## src/rtl/riscv_pkg.sv

```systemverilog
// Shared load/store definitions: access-size encodings, LSU state type and
// lane helpers used by the load/store unit and its alignment datapath.
package riscv_pkg;

   localparam logic [1:0] SIZE_BYTE = 2'b00;
   localparam logic [1:0] SIZE_HALF = 2'b01;
   localparam logic [1:0] SIZE_WORD = 2'b10;
   localparam logic [1:0] SIZE_RSVD = 2'b11;   // executes as a word access

   typedef enum logic [1:0] {
      S_IDLE,
      S_REQ,
      S_WAIT,
      S_RESP
   } lsu_state_t;

   // Byte lane an access starts on once the offset is truncated to its natural alignment.
   function automatic logic [1:0] aligned_lane(input logic [1:0] size, input logic [1:0] offset);
      case (size)
         SIZE_BYTE: return offset;
         SIZE_HALF: return {offset[1], 1'b0};
         default:   return 2'b00;
      endcase
   endfunction

   // True when the address offset is not naturally aligned for the access size.
   function automatic logic misaligned(input logic [1:0] size, input logic [1:0] offset);
      case (size)
         SIZE_BYTE: return 1'b0;
         SIZE_HALF: return offset[0];
         default:   return (offset != 2'b00);
      endcase
   endfunction

endpackage

```

## src/rtl/lsu_align.sv

```systemverilog
// Load alignment: selects the addressed byte/half lane from a memory word
// and zero- or sign-extends it to 32 bits.
module lsu_align
   import riscv_pkg::*;
(
   input  logic [31:0] rdata,
   input  logic [1:0]  lane,
   input  logic [1:0]  size,
   input  logic        sign_ext,
   output logic [31:0] data
);

   logic [7:0]  byte_sel;
   logic [15:0] half_sel;

   // Lane extraction followed by extension according to the access size.
   always_comb begin
      case (lane)
         2'd0:    byte_sel = rdata[7:0];
         2'd1:    byte_sel = rdata[15:8];
         2'd2:    byte_sel = rdata[23:16];
         default: byte_sel = rdata[31:24];
      endcase
      half_sel = lane[1] ? rdata[31:16] : rdata[15:0];
      case (size)
         SIZE_BYTE: data = {{24{sign_ext & byte_sel[7]}}, byte_sel};
         SIZE_HALF: data = {{16{sign_ext & half_sel[15]}}, half_sel};
         default:   data = rdata;
      endcase
   end

endmodule

```

## src/rtl/load_store_unit.sv

```systemverilog
// Load/store unit: accepts one memory operation at a time, issues a single
// word-aligned memory request, aligns load data and returns a result.
// Optional feature macro: LSU_MISALIGN_TRAP_EN (misaligned half/word accesses
// complete immediately with out_err instead of being forced aligned).
module load_store_unit
   import riscv_pkg::*;
(
   input  logic        clk,
   input  logic        rst,
   input  logic        in_valid,
   output logic        in_ready,
   input  logic        in_mem_read,
   input  logic        in_mem_write,
   input  logic [2:0]  in_load_size,
   input  logic [1:0]  in_store_size,
   input  logic [31:0] in_addr,
   input  logic [31:0] in_wdata,
   input  logic [4:0]  in_rd,
   output logic        mem_req_valid,
   input  logic        mem_req_ready,
   output logic        mem_we,
   output logic [31:0] mem_addr,
   output logic [31:0] mem_wdata,
   output logic [3:0]  mem_wstrb,
   input  logic        mem_rvalid,
   input  logic [31:0] mem_rdata,
   output logic        out_valid,
   input  logic        out_ready,
   output logic        out_reg_write,
   output logic [4:0]  out_rd,
   output logic [31:0] out_data,
   output logic        out_err,
   input  logic        flush
);

   lsu_state_t  state;
   logic        is_load;
   logic        drop;
   logic [1:0]  ld_size;
   logic        ld_sign;
   logic [1:0]  ld_lane;
   logic [31:0] align_data;

   logic        iss_load;
   logic        iss_cmd;
   logic [1:0]  iss_size;
   logic [1:0]  iss_lane;
   logic [3:0]  iss_strb;
   logic [31:0] iss_wdata;
   logic        iss_trap;

   // Issue-side preparation: size selection, forced alignment, strobes and lane replication.
   always_comb begin
      iss_load  = in_mem_read;
      iss_cmd   = in_mem_read | in_mem_write;
      iss_size  = iss_load ? in_load_size[1:0] : in_store_size;
      iss_lane  = aligned_lane(iss_size, in_addr[1:0]);
      iss_strb  = '1;
      iss_wdata = in_wdata;
      case (iss_size)
         SIZE_BYTE: begin
            iss_strb  = 4'b0001 << iss_lane;
            iss_wdata = {4{in_wdata[7:0]}};
         end
         SIZE_HALF: begin
            iss_strb  = 4'b0011 << iss_lane;
            iss_wdata = {2{in_wdata[15:0]}};
         end
         default: ;
      endcase
      if (iss_load) iss_strb = '0;
`ifdef LSU_MISALIGN_TRAP_EN
      iss_trap = misaligned(iss_size, in_addr[1:0]);
`else
      iss_trap = 1'b0;
`endif
   end

   lsu_align u_align (
      .rdata    (mem_rdata),
      .lane     (ld_lane),
      .size     (ld_size),
      .sign_ext (ld_sign),
      .data     (align_data)
   );

`ifndef LSU_MISALIGN_TRAP_EN
   assign out_err = 1'b0;
`endif

   // Control FSM with all handshake and result outputs registered.
   always_ff @(posedge clk) begin
      if (rst) begin
         state         <= S_IDLE;
         drop          <= 1'b0;
         is_load       <= 1'b0;
         ld_size       <= '0;
         ld_sign       <= 1'b0;
         ld_lane       <= '0;
         in_ready      <= 1'b1;
         mem_req_valid <= 1'b0;
         mem_we        <= 1'b0;
         mem_addr      <= '0;
         mem_wdata     <= '0;
         mem_wstrb     <= '0;
         out_valid     <= 1'b0;
         out_reg_write <= 1'b0;
         out_rd        <= '0;
         out_data      <= '0;
`ifdef LSU_MISALIGN_TRAP_EN
         out_err       <= 1'b0;
`endif
      end else begin
         case (state)
            S_IDLE: begin
               // Commands with neither read nor write are consumed without effect.
               if (in_valid && !flush && iss_cmd) begin
                  is_load       <= iss_load;
                  ld_size       <= iss_size;
                  ld_sign       <= in_load_size[2];
                  ld_lane       <= iss_lane;
                  out_rd        <= in_rd;
                  out_data      <= '0;
                  in_ready      <= 1'b0;
`ifdef LSU_MISALIGN_TRAP_EN
                  out_err       <= iss_trap;
`endif
                  if (iss_trap) begin
                     state         <= S_RESP;
                     out_valid     <= 1'b1;
                     out_reg_write <= 1'b0;
                  end else begin
                     state         <= S_REQ;
                     mem_req_valid <= 1'b1;
                     mem_we        <= ~iss_load;
                     mem_addr      <= {in_addr[31:2], 2'b00};
                     mem_wdata     <= iss_wdata;
                     mem_wstrb     <= iss_strb;
                     out_reg_write <= iss_load;
                  end
               end
            end
            S_REQ: begin
               if (flush) begin
                  state         <= S_IDLE;
                  mem_req_valid <= 1'b0;
                  mem_wstrb     <= '0;
                  in_ready      <= 1'b1;
               end else if (mem_req_ready) begin
                  mem_req_valid <= 1'b0;
                  mem_wstrb     <= '0;
                  if (is_load) begin
                     state <= S_WAIT;
                  end else begin
                     state     <= S_RESP;
                     out_valid <= 1'b1;
                  end
               end
            end
            S_WAIT: begin
               // A flushed load still has to absorb its response before the unit is free.
               if (mem_rvalid) begin
                  drop <= 1'b0;
                  if (drop || flush) begin
                     state    <= S_IDLE;
                     in_ready <= 1'b1;
                  end else begin
                     state     <= S_RESP;
                     out_valid <= 1'b1;
                     out_data  <= align_data;
                  end
               end else if (flush) begin
                  drop <= 1'b1;
               end
            end
            S_RESP: begin
               if (flush || out_ready) begin
                  state     <= S_IDLE;
                  out_valid <= 1'b0;
                  in_ready  <= 1'b1;
               end
            end
            default: begin
               state    <= S_IDLE;
               in_ready <= 1'b1;
            end
         endcase
      end
   end

endmodule

```

## config.mk

```make
export PLATFORM = ihp-sg13g2
export DESIGN_NAME = load_store_unit
export DESIGN_NICKNAME = d
export VERILOG_FILES = /design/src/rtl/riscv_pkg.sv /design/src/rtl/lsu_align.sv /design/src/rtl/load_store_unit.sv
export SDC_FILE = /design/constraint.sdc
export NUM_CORES = 1
export LEC_CHECK = 0
export ABC_AREA = 1
export BUFFER_PORTS_ARGS = -buffer_cell sg13g2_buf_2
export CORE_MARGIN = 25
export CORE_UTILIZATION = 56
export CTS_CLUSTER_SIZE = 4
export DETAILED_ROUTE_END_ITERATION = 10
export PLACE_DENSITY = 0.88
export SYNTH_ARGS = -nofsm -noshare
export SYNTH_HDL_FRONTEND = slang
export SYNTH_SLANG_ARGS = --single-unit
```

## constraint.sdc

```tcl
create_clock -name clk -period 2.8 [get_ports clk]
set_input_delay 0.7 -clock clk [delete_from_list [all_inputs] [get_ports clk]]
set_output_delay 0.7 -clock clk [all_outputs]
set_load 0.01 [all_outputs]
```

==> Word level (Yosys, flattened, before mapping) <==
Cells that the tools add are included.
{ "totals": {"register_bits": 116, "out_inout_bits": 111, "input_bits": 115, "wordCells": 100} }
{ "op_classes": {"eq_ne": 17, "bitwise_logic": 5, "shifts": 2, "reduce_logical": 19, "mux": 42} }
{ "ops": {"columns": ["cell", "count"], "rows": [
  ["$pmux 32 s2", 3],
  ["$mux 32", 3],
  ["$pmux 8 s3", 1],
  ["$ne 2x2->1 const B", 9],
  ["$mux 1", 16],
  ["$mux 16", 1],
  ["$mux 4", 4],
  ["$pmux 4 s2", 2],
  ["$mux 2", 7],
  ["$eq 2x1->1 const B", 4],
  ["$logic_not 2->1", 4],
  ["$pmux 2 s4", 1],
  ["$reduce_and 4->1", 2],
  ["$reduce_and 7->1", 1],
  ["$eq 2x2->1 const B", 3],
  ["$reduce_bool 2->1", 3],
  ["$reduce_and 5->1", 1],
  ["$pmux 1 s4", 1],
  ["$pmux 2 s2", 1],
  ["$reduce_and 2->1", 2],
  ["$shl 1x2->4 const A", 1],
  ["$shl 2x2->4 const A", 1],
  ["$ne 3x3->1 const B", 1],
  ["$pmux 1 s3", 1],
  ["other kinds (8)", 12]
]} }

==> Depth between registers and ports, before layout <==
Gate-level depths: netlist of run 1.
{ "depth": {"ltp_word": 8, "mapped_depth": 11} }

==> Cells and area by module <==
A second synthesis of run 1 with hierarchy kept.
{ "hier_totals": {"hier_cells": 787, "hier_area_um2": 11319.5} }
{ "by_module_without_submodules": {"columns": ["module", "seq_area_each_um2", "area_per_inst_um2", "cells_per_inst", "instances"], "rows": [
  ["load_store_unit", 5682.7, 9993.2, 631, 1],
  ["lsu_align", 0.0, 1326.3, 156, 1]
]} }

==> Least setup slack after synthesis of run 1 <==
No wires, ideal clock.
{ "synth_timing": {"path_type": "in2reg", "start": "in in_load_size[1]", "end": "reg mem_wdata[29]", "stages": 9, "path_slack_ns": 1.369, "arrival_ns": 1.307, "required_time_ns": 2.676, "path_cell_list": "nand2_1 > inv_1 > a21oi_1 > buf_4 > nand2_2 > buf_4 > nor2b_2 > nor2_1 > a21oi_1"} }
{ "synth_between": {"elab_chain_cells": 3, "word_cells_on_any_way": 4, "classes_between": "1 x eq/ne; 2 x mux; 1 x reduce/logical"} }
{ "synth_rtl": {"columns": ["element", "line", "source"], "rows": [
  ["start, declared", "load_store_unit.sv:14", "input logic [2:0] in_load_size,"],
  ["$mux 2 (*)", "load_store_unit.sv:56", "iss_size = iss_load ? in_load_size[1:0] : in_store_size;"],
  ["$eq 2x1->1 / $logic_not 2->1 (equally long branches)", "load_store_unit.sv:60", "case (iss_size)"],
  ["$pmux 32 s2 (*)", "load_store_unit.sv:60", null],
  ["end signal, assigned", "load_store_unit.sv:137", "mem_wdata <= iss_wdata;"],
  ["end, declared", "load_store_unit.sv:23", "output logic [31:0] mem_wdata,"]
]} }
Mark *: on every way between the ends. The rest lies on a longest branch, timed or not.
A chain may end at the register's enable or synchronous reset.

==> Worst setup path after layout of run 1 <==
{ "layout_timing": {"start": "in in_mem_read", "end": "reg mem_wdata[11]"} }
{ "layout_between": {"elab_chain_cells": 3, "word_cells_on_any_way": 7, "classes_between": "1 x eq/ne; 2 x mux; 1 x bitwise; 3 x reduce/logical"} }
{ "layout_rtl": {"columns": ["element", "line", "source"], "rows": [
  ["start, declared", "load_store_unit.sv:12", "input logic in_mem_read,"],
  ["$mux 2 / $or 1x1->1 (equally long branches)", "load_store_unit.sv:56, load_store_unit.sv:55", null],
  ["$eq 2x1->1 (tied with other cells)", "load_store_unit.sv:60", null],
  ["$pmux 32 s2 / $reduce_and 2->1 (equally long branches)", null, null]
]} }
Parallel ways exist; a longest one is shown, timed or not.

==> flow_summary.ini, run 1 <==
[worst_setup_path]
worstPathArrival_ns = 1.94
endpoint_kind = register
cp_slowest_cell = a21oi_1
worstPathMaxFanout = 8
cp_common_cell = a21oi_1
criticalPathCategory = input pin to register
crit_path_cell_trace = buf_2 > inv_1 > a21oi_1 > nand2_2 > buf_1 > buf_1 > nor2b_1 > a21oi_1 > a21oi_1
start_kind = input pin
required_ns = 3.03
slowest_delay_ns = 0.28

[timing]
slew_headroom = 0.868
rsz0062_at_grt = false
finalSetupViolations = 0
fin_skew_ns = 0.00459
tns_ns = 0
max_freq_ghz = 0.584
min_period_over_period = 0.611
hold_viol = 0
finalMaxSlewViolations = 0
worstMarginPinSlew_ns = 0.331
fanout_violations = 1
fin_crit_ns = 1.71

[place]
port_buffers = 222
place_congestion = 0.580
place_hpwl_mm = 23.8
placed_cell_area_mm2 = 0.0137

[synth]
syn_area_mm2 = 0.0109
syn_inst = 716
synth_top_cell_area_share = 0.519
synthSimpleGateAreaFrac = 0.166
synth_comb_area_leader = compound AO/OA/AOI/OAI gates
ys_seq_area_frac = 0.519
synth_seq_cells = 116
muxShareOfSynthArea = 0
synth.avg_cell_area_um2 = 15.3
synth_cell_types = 30
synth.area.top_cells = dfrbpq_1 (52%), a21oi_1 (10%), nand2_1 (8.5%)
synth_area_leader_cell = dfrbpq_1
ys.warnings.count = 1
synth-xor-area-share = 0
synth_compound_area_frac = 0.217

[run_status]
outcome = complete, but fails checks
violations = max-fanout violations

[clock_network]
clk_latency_ns = 0.36
cts.sinks = 116
ctsHoldBuffers = 0
htreeDepth = 5
root_buffer = buf_8
cts_setup_buffers = 0
cts.path.max_buffers = 3
numCtsBuffers = 49
cts.repair.resized = 0
cts_tree = built
path_clk_slew_ns = 0.02

[drt]
drt-pass1-iter-count = 5
routed_wl_mm = 31.7
antenna_left = 0
post-route-drc-count = 0
viasPerCell = 5.65
drt_iter0_markers = 613
wl_per_cell_um = 28.0
num_vias = 6389

[global_route]
grt_pass1_vias = 6396
antenna_found_initial = 0
grt_pass1_wl_mm = 46.6
grt_usage = 0.117
gr-total-overflow = 0
grt_start_max_net_pins = 17

[min_path]
min_path_type = register to register

[die]
die_area_mm2 = 0.0360
die_h_um = 190
tap_cells = 0
coreArea_mm2 = 0.0189
rows = 36
start_util = 0.578
die_x_um = 190
ios = 226

[power_and_ir_drop]
power_density_mw_per_mm2 = 387
totalPowerFinal_mw = 5.91
vdd_drop_max_v = 0.00774
p_leak_nw = 352

[finish]
nets = 1236
antenna_cells = 0
final_cell_mix = buf_2 (222), nand2_1 (128), a21oi_1 (124)
final_core_util = 0.806
final_area_mm2 = 0.0153
areaGrowthSynthToFinish_pct = 39.5
drive_gt1_frac = 0.281
mostFrequentLayoutCell = buf_2

[job]
max-cap-violations = 0
[power breakdown]
group / switching, mW / internal [mW]
clock network: 0.681 / 1.70
logic: 0.572 / 0.330
registers: 0.0898 / 2.53
total: 1.34 / 4.57
[through the flow]
step | cells | hold slack, ns | setup slack, ns
finish | 1131 | 0.285 | 1.09
global route | 1131 | 0.301 | 1.02
CTS | 1131 | 0.288 | 1.12
detailed placement | 1070 | 0.277 | 0.799
global placement | 1070 | 0.274 | 0.869
floorplan | 833 | 0.290 | 1.37
[per-layer routing]
| layer | track usage | vias up | wire, µm |
|---|---|---|---|
| Metal2 | 0.310 | 2923 | 16700 |
| Metal3 | 0.165 | 290 | 12600 |
| Metal5 | 0 | - | 10 |
| Metal4 | 0.00861 | 2 | 2330 |
| Metal1 | - | 3174 | - |
[state kept, by name, indices dropped and copies added, names as in the netlist]
register	count
drop	1
in_ready	1
is_load	1
ld_lane	2
ld_sign	1
ld_size	2
mem_addr	30
mem_req_valid	1
mem_wdata	32
mem_we	1
mem_wstrb	4
out_data	32
out_rd	5
out_valid	1
state	2
[worst paths after layout]
| path | to | startpoint | slack [ns] | cells after the start |
|---|---|---|---|---|
| setup / recovery | mem_wdata[11]$_SDFFE_PP0P_ | in_mem_read | 1.09 | 9 |
| hold / removal | mem_addr[2]$_SDFFE_PP0P_ | mem_addr[2]$_SDFFE_PP0P_ | 0.28 | 2 |
| setup reg to reg | out_data[24]$_SDFFE_PP0P_ | state[1]$_SDFFE_PP0P_ | 1.29 | 9 |
| hold reg to reg | mem_addr[2]$_SDFFE_PP0P_ | mem_addr[2]$_SDFFE_PP0P_ | 0.28 | 2 |
[Yosys cell counts]
library cell  instances
nor3_2                1
inv_2                 2
nand4_1               1
nor2b_1              12
inv_8                 1
buf_4                12
a22oi_1              23
nand3b_1              1
dfrbpq_1            116
nor3_1                8
a221oi_1              1
nor2_2                7
buf_8                 5
buf_16                1
a21o_1                2
a21oi_1             124
o21ai_1              87
nand2_1             128
buf_1                21
inv_4                 5
nand3_1              21
nor2_1               23
nand2b_1              4
inv_1                65
tielo                 1
nand2_2              16
tiehi                 1
buf_2                13
nor2b_2               2
a21oi_2              12
[cell families after synthesis]
group,Yosys count
buffers and inverters,125
AOI/OAI and AO/OA,249
and+or+nand+nor,224
DFF,116
other,2
[critical path: cells and delay by family]
kind | cells | cell delay, ns
AO/OA/AOI/OAI | 3 | 0.44
buffers and inverters | 4 | 0.51
AND/OR/NAND/NOR | 2 | 0.28
[area by class of cell]
type	instances	area, µm²
Inverter	73	441
Timing Repair Buffer	289	2510
Sequential cell	116	5680
Tie cell	119	864
Clock inverter	12	65.3
Fill cell	759	3680
Clock buffer	49	1500
Multi-Input combinational cell	473	4200
Note: power is estimated with default switching activity, not from simulation.
==> inputs of run 2 (changes only) <==
Settings changed: CORE_UTILIZATION 56 to 52, PLACE_DENSITY 0.88 to 0.83.
Clock period 2.8 ns to 1.8 ns, I/O delays scaled along.
==> flow_summary.ini, run 2 (same netlist as run 1, synthesis figures left out) <==
[drt]
post-route-drc-count = 0
viasPerCell = 5.38
routed_wl_mm = 29.5
wl_metal4_mm = 1.12
wl_metal3_mm = 12.5
top_layer = Metal5
drt-metal2-wl_mm = 16.0
drt_iter0_markers = 460
antenna_left = 0
drt-pass1-iter-count = 4
num_vias = 6140
wl_per_cell_um = 25.9

[finish]
drive_gt1_frac = 0.284
nets = 1247
mostFrequentLayoutCell = buf_2
areaGrowthSynthToFinish_pct = 40.4
antenna_cells = 0
final_cell_mix = buf_2 (227), nand2_1 (128), a21oi_1 (124)
reg_top3 = mem_wdata: 32 flops, out_data: 32 flops, mem_addr: 30 flops

[worst_setup_path]
rr_startpoint = state[1]$_SDFFE_PP0P_
criticalPathCategory = register to register
worstPathArrival_ns = 1.56
start_kind = register
endpoint_kind = register
crit_path_start = state[1]$_SDFFE_PP0P_
worstPathMaxFanout = 8
required_ns = 2.03

[power_and_ir_drop]
vdd_drop_max_v = 0.00814
p_leak_nw = 421
power_density_mw_per_mm2 = 598

[clock_network]
numCtsBuffers = 49
cts_tree = built
clk_latency_ns = 0.36
cts.sinks = 116
cts.repair.resized = 0
path_clk_slew_ns = 0.02
htreeDepth = 5
cts.path.max_buffers = 3
ctsHoldBuffers = 0
cts_setup_buffers = 0
root_buffer = buf_8

[timing]
fin_crit_ns = 1.32
finalMaxSlewViolations = 0
rsz0062_at_grt = false
min_period_over_period = 0.736
hold_viol = 0
tns_ns = 0
finalSetupViolations = 0
slew_headroom = 0.871
max_freq_ghz = 0.755
fin_skew_ns = 0.00485
worstMarginPinSlew_ns = 0.323
fin_hold_ws_ns = 0.272
fanout_violations = 1

[global_route]
grt_pass1_wl_mm = 43.3
grt_usage = 0.0992
gr-total-overflow = 0
antenna_found_initial = 0
grt_start_max_net_pins = 17
grt_pass1_vias = 6181

[die]
rows = 37
tap_cells = 0
ios = 226
die_h_um = 195
start_util = 0.542
die_x_um = 195
die_area_mm2 = 0.0381
coreArea_mm2 = 0.0202

[min_path]
hp-start = in_wdata[20]
min_path_type = input pin to register

[place]
place_hpwl_mm = 23.2
port_buffers = 222
place_congestion = 0.574

[run_status]
outcome = complete, but fails checks
violations = max-fanout violations

[job]
max-cap-violations = 0
==> run 2: cell count changes in the layout (fill, tap and decap cells not counted) <==
cell,previous run,this run
buf_8,33,34
buf_1,66,71
buf_2,222,227
==> run 2: path summary, 6_finish.rpt <==
kind,cells past startpoint,slack (ns),endpoint
setup / recovery,9,0.48,out_data[21]$_SDFFE_PP0P_
hold / removal,3,0.27,mem_wdata[20]$_SDFFE_PP0P_
setup reg to reg,9,0.48,out_data[21]$_SDFFE_PP0P_
hold reg to reg,2,0.28,mem_addr[18]$_SDFFE_PP0P_
==> run 2: power breakdown <==
group,switching [mW],internal (mW),total (mW)
logic,0.884,0.534,1.42
registers,0.139,3.94,4.08
clock network,1.04,2.65,3.69
==> run 2: final cells by class <==
class                      count  area (µm²)
clock buffer                  49        1500
timing repair buffer         300        2610
multi-input combinational    473        4200
tie                          119         864
inverter                      73         441
fill                         884        4840
clock inverter                12        65.3
sequential                   116        5680
==> run 2: critical path: stages, from the launching register on <==
cell,delay (ns)
dfrbpq_1,0.26
inv_4,0.06
nor2_2,0.09
inv_2,0.06
nor2_2,0.06
a21o_1,0.19
buf_4,0.17
buf_2,0.12
nand2_1,0.09
a21oi_2,0.08
==> run 2: stage by stage <==
stage	util	instance area [µm²]	power, mW	setup WS [ns]	instances
finish	0.761	15400	9.19	0.476	1142
global route	0.761	15400	9.52	0.381	1142
CTS	0.761	15400	9.20	0.484	1142
detailed placement	0.683	13800	5.49	0.221	1081
global placement	0.683	13800	5.45	0.288	1080
floorplan	-	11800	4.98	0.619	833
==> run 2: metal layers <==
metal,GRT usage,vias to the layer above
Metal2,0.253,2755
Metal4,0.00285,2
Metal3,0.152,189
Metal1,-,3194
Metal5,0,-
==> inputs of run 3 (changes only) <==
Settings changed: CORE_UTILIZATION 52 to 47, PLACE_DENSITY 0.83 to 0.79.
Clock period 1.8 ns to 1.2 ns, I/O delays scaled along.
==> flow_summary.ini, run 3 (same netlist as run 1, synthesis figures left out) <==
[finish]
reg_top3 = mem_wdata: 32 flops, out_data: 32 flops, mem_addr: 30 flops
multi_input_area_mm2 = 0.00421
final_area_mm2 = 0.0161
stdcell_count = 1171
final_cell_mix = buf_2 (236), nand2_1 (128), a21oi_1 (124)
areaGrowthSynthToFinish_pct = 47.0
mostFrequentLayoutCell = buf_2
antenna_cells = 0
nets = 1276
fillers = 1050
drive_gt1_frac = 0.316
regArea_mm2 = 0.00569

[clock_network]
path_clk_slew_ns = 0.02
cts.path.max_buffers = 3
htreeDepth = 5
ctsHoldBuffers = 0
cts_setup_buffers = 0
cts_tree = built
cts.sinks = 116
root_buffer = buf_8
clk_latency_ns = 0.37
numCtsBuffers = 49

[die]
start_util = 0.489
coreArea_mm2 = 0.0224
rows = 39
die_area_mm2 = 0.0410
tap_cells = 0
die_h_um = 203
ios = 226
die_x_um = 203

[worst_setup_path]
criticalPathCategory = register to register
start_kind = register
worstPathMaxFanout = 8
rrSetupSlack_ns = 0.11
worstPathArrival_ns = 1.33
endpoint_kind = register
required_ns = 1.44

[power_and_ir_drop]
switching_power_mw = 3.13
power.share.sequential = 0.433
p_comb_frac = 0.176
p_leak_nw = 517
vdd_drop_max_v = 0.0178
swShare = 0.221
power_density_mw_per_mm2 = 879
p_int_mw = 11.0
pwr-share-clk = 0.391

[drt]
routed_wl_mm = 30.0
post-route-drc-count = 0
wl_metal3_mm = 12.4
wl_metal4_um = 910
antenna_left = 0
drt-pass1-iter-count = 4
num_vias = 6149
drt_iter0_markers = 398
drt-metal2-wl_mm = 16.7
wl_per_cell_um = 25.6
top_layer = Metal4
viasPerCell = 5.25

[timing]
slew_headroom = 0.890
hold_viol = 0
finalMaxSlewViolations = 0
fin_crit_ns = 1.09
rsz0062_at_grt = false
min_period_over_period = 0.910
fin_skew_ns = 0.00790
fanout_violations = 1
finalSetupViolations = 0
worstMarginPinSlew_ns = 0.276
max_freq_ghz = 0.916

[global_route]
grt_pass1_vias = 6289
gr-total-overflow = 0
grt_pass1_wl_mm = 44.4
grt_usage = 0.0961
grt_start_max_net_pins = 17
antenna_found_initial = 0

[min_path]
min_path_type = input pin to register

[place]
dp.cells = 1110
place_hpwl_mm = 24.3
placed_cell_area_mm2 = 0.0145
port_buffers = 222
place_congestion = 0.570

[job]
max-cap-violations = 0

[run_status]
outcome = complete, but fails checks
violations = max-fanout violations
[run 3: cell count changes in the layout (fill, tap and decap cells not counted), moves of 2 or more]
cell,delta
buf_8,+19
buf_16,+2
buf_4,+13
dfrbpq_1,-2
buf_2,+9
buf_1,-14
dfrbpq_2,+2
[run 3: worst paths after layout]
path | cells past startpoint | end | start
worst min register to register | 2 | mem_addr[4]$_SDFFE_PP0P_ | mem_addr[4]$_SDFFE_PP0P_
worst max-delay path | 6 | out_data[5]$_SDFFE_PP0P_ | ld_size[1]$_SDFFE_PP0P_
worst min-delay path | 3 | mem_wdata[23]$_SDFFE_PP0P_ | in_wdata[23]
worst max register to register | 6 | out_data[5]$_SDFFE_PP0P_ | ld_size[1]$_SDFFE_PP0P_
[run 3: routing by layer]
| layer | vias to the layer above | track usage |
|---|---|---|
| Metal1 | 3251 | - |
| Metal2 | 2766 | 0.248 |
| Metal3 | 132 | 0.144 |
| Metal4 | 0 | 0.00317 |
| Metal5 | - | 0 |
[run 3: power by group through the flow]
stage | Clock (mW) | Combinational, mW | Sequential (mW)
floorplan | 0 | 1.30 | 6.16
global placement | 0 | 2.44 | 6.14
detailed placement | 0 | 2.47 | 6.16
CTS | 5.57 | 2.49 | 6.12
global route | 5.79 | 2.76 | 6.16
finish | 5.53 | 2.49 | 6.12
[run 3: timing repair]
action / 4_1_cts / 5_1_grt
endpoints found under the hold margin: 0 / 0
resized for setup: 0 / 4
setup endpoints to repair: 0 / 23
[run 3: metrics by stage]
| stage | hold WS [ns] | util | setup TNS, ns | total power, mW | worst slack [ns] |
|---|---|---|---|---|---|
| 6_report | 0.110 | 0.719 | 0 | 14.1 | 0.109 |
| 2_1_floorplan | 0.290 | - | 0 | 7.46 | 0.169 |
| 4_1_cts | 0.0868 | 0.719 | 0 | 14.2 | 0.0553 |
| 5_1_grt | 0.0866 | 0.719 | 0 | 14.7 | 0.00191 |
| 3_3_place_gp | 0.273 | 0.649 | -1.60 | 8.58 | -0.0509 |
| 3_5_place_dp | 0.278 | 0.649 | -3.57 | 8.63 | -0.0733 |
[run 3: final cells by class]
class                      count  area share
inverter                      73      0.0274
multi-input combinational    473       0.261
sequential                   116       0.353
clock inverter                12     0.00406
tie                          119      0.0537
clock buffer                  49      0.0935
timing repair buffer         329       0.206
[run 3: worst max-delay path, stage by stage, from the launching register on]
cell and delay [ns]:
dfrbpq_1 0.26, buf_1 0.17, buf_1 0.18, a22oi_1 0.11, o21ai_1 0.06, nand2_1 0.09, a21oi_1 0.09
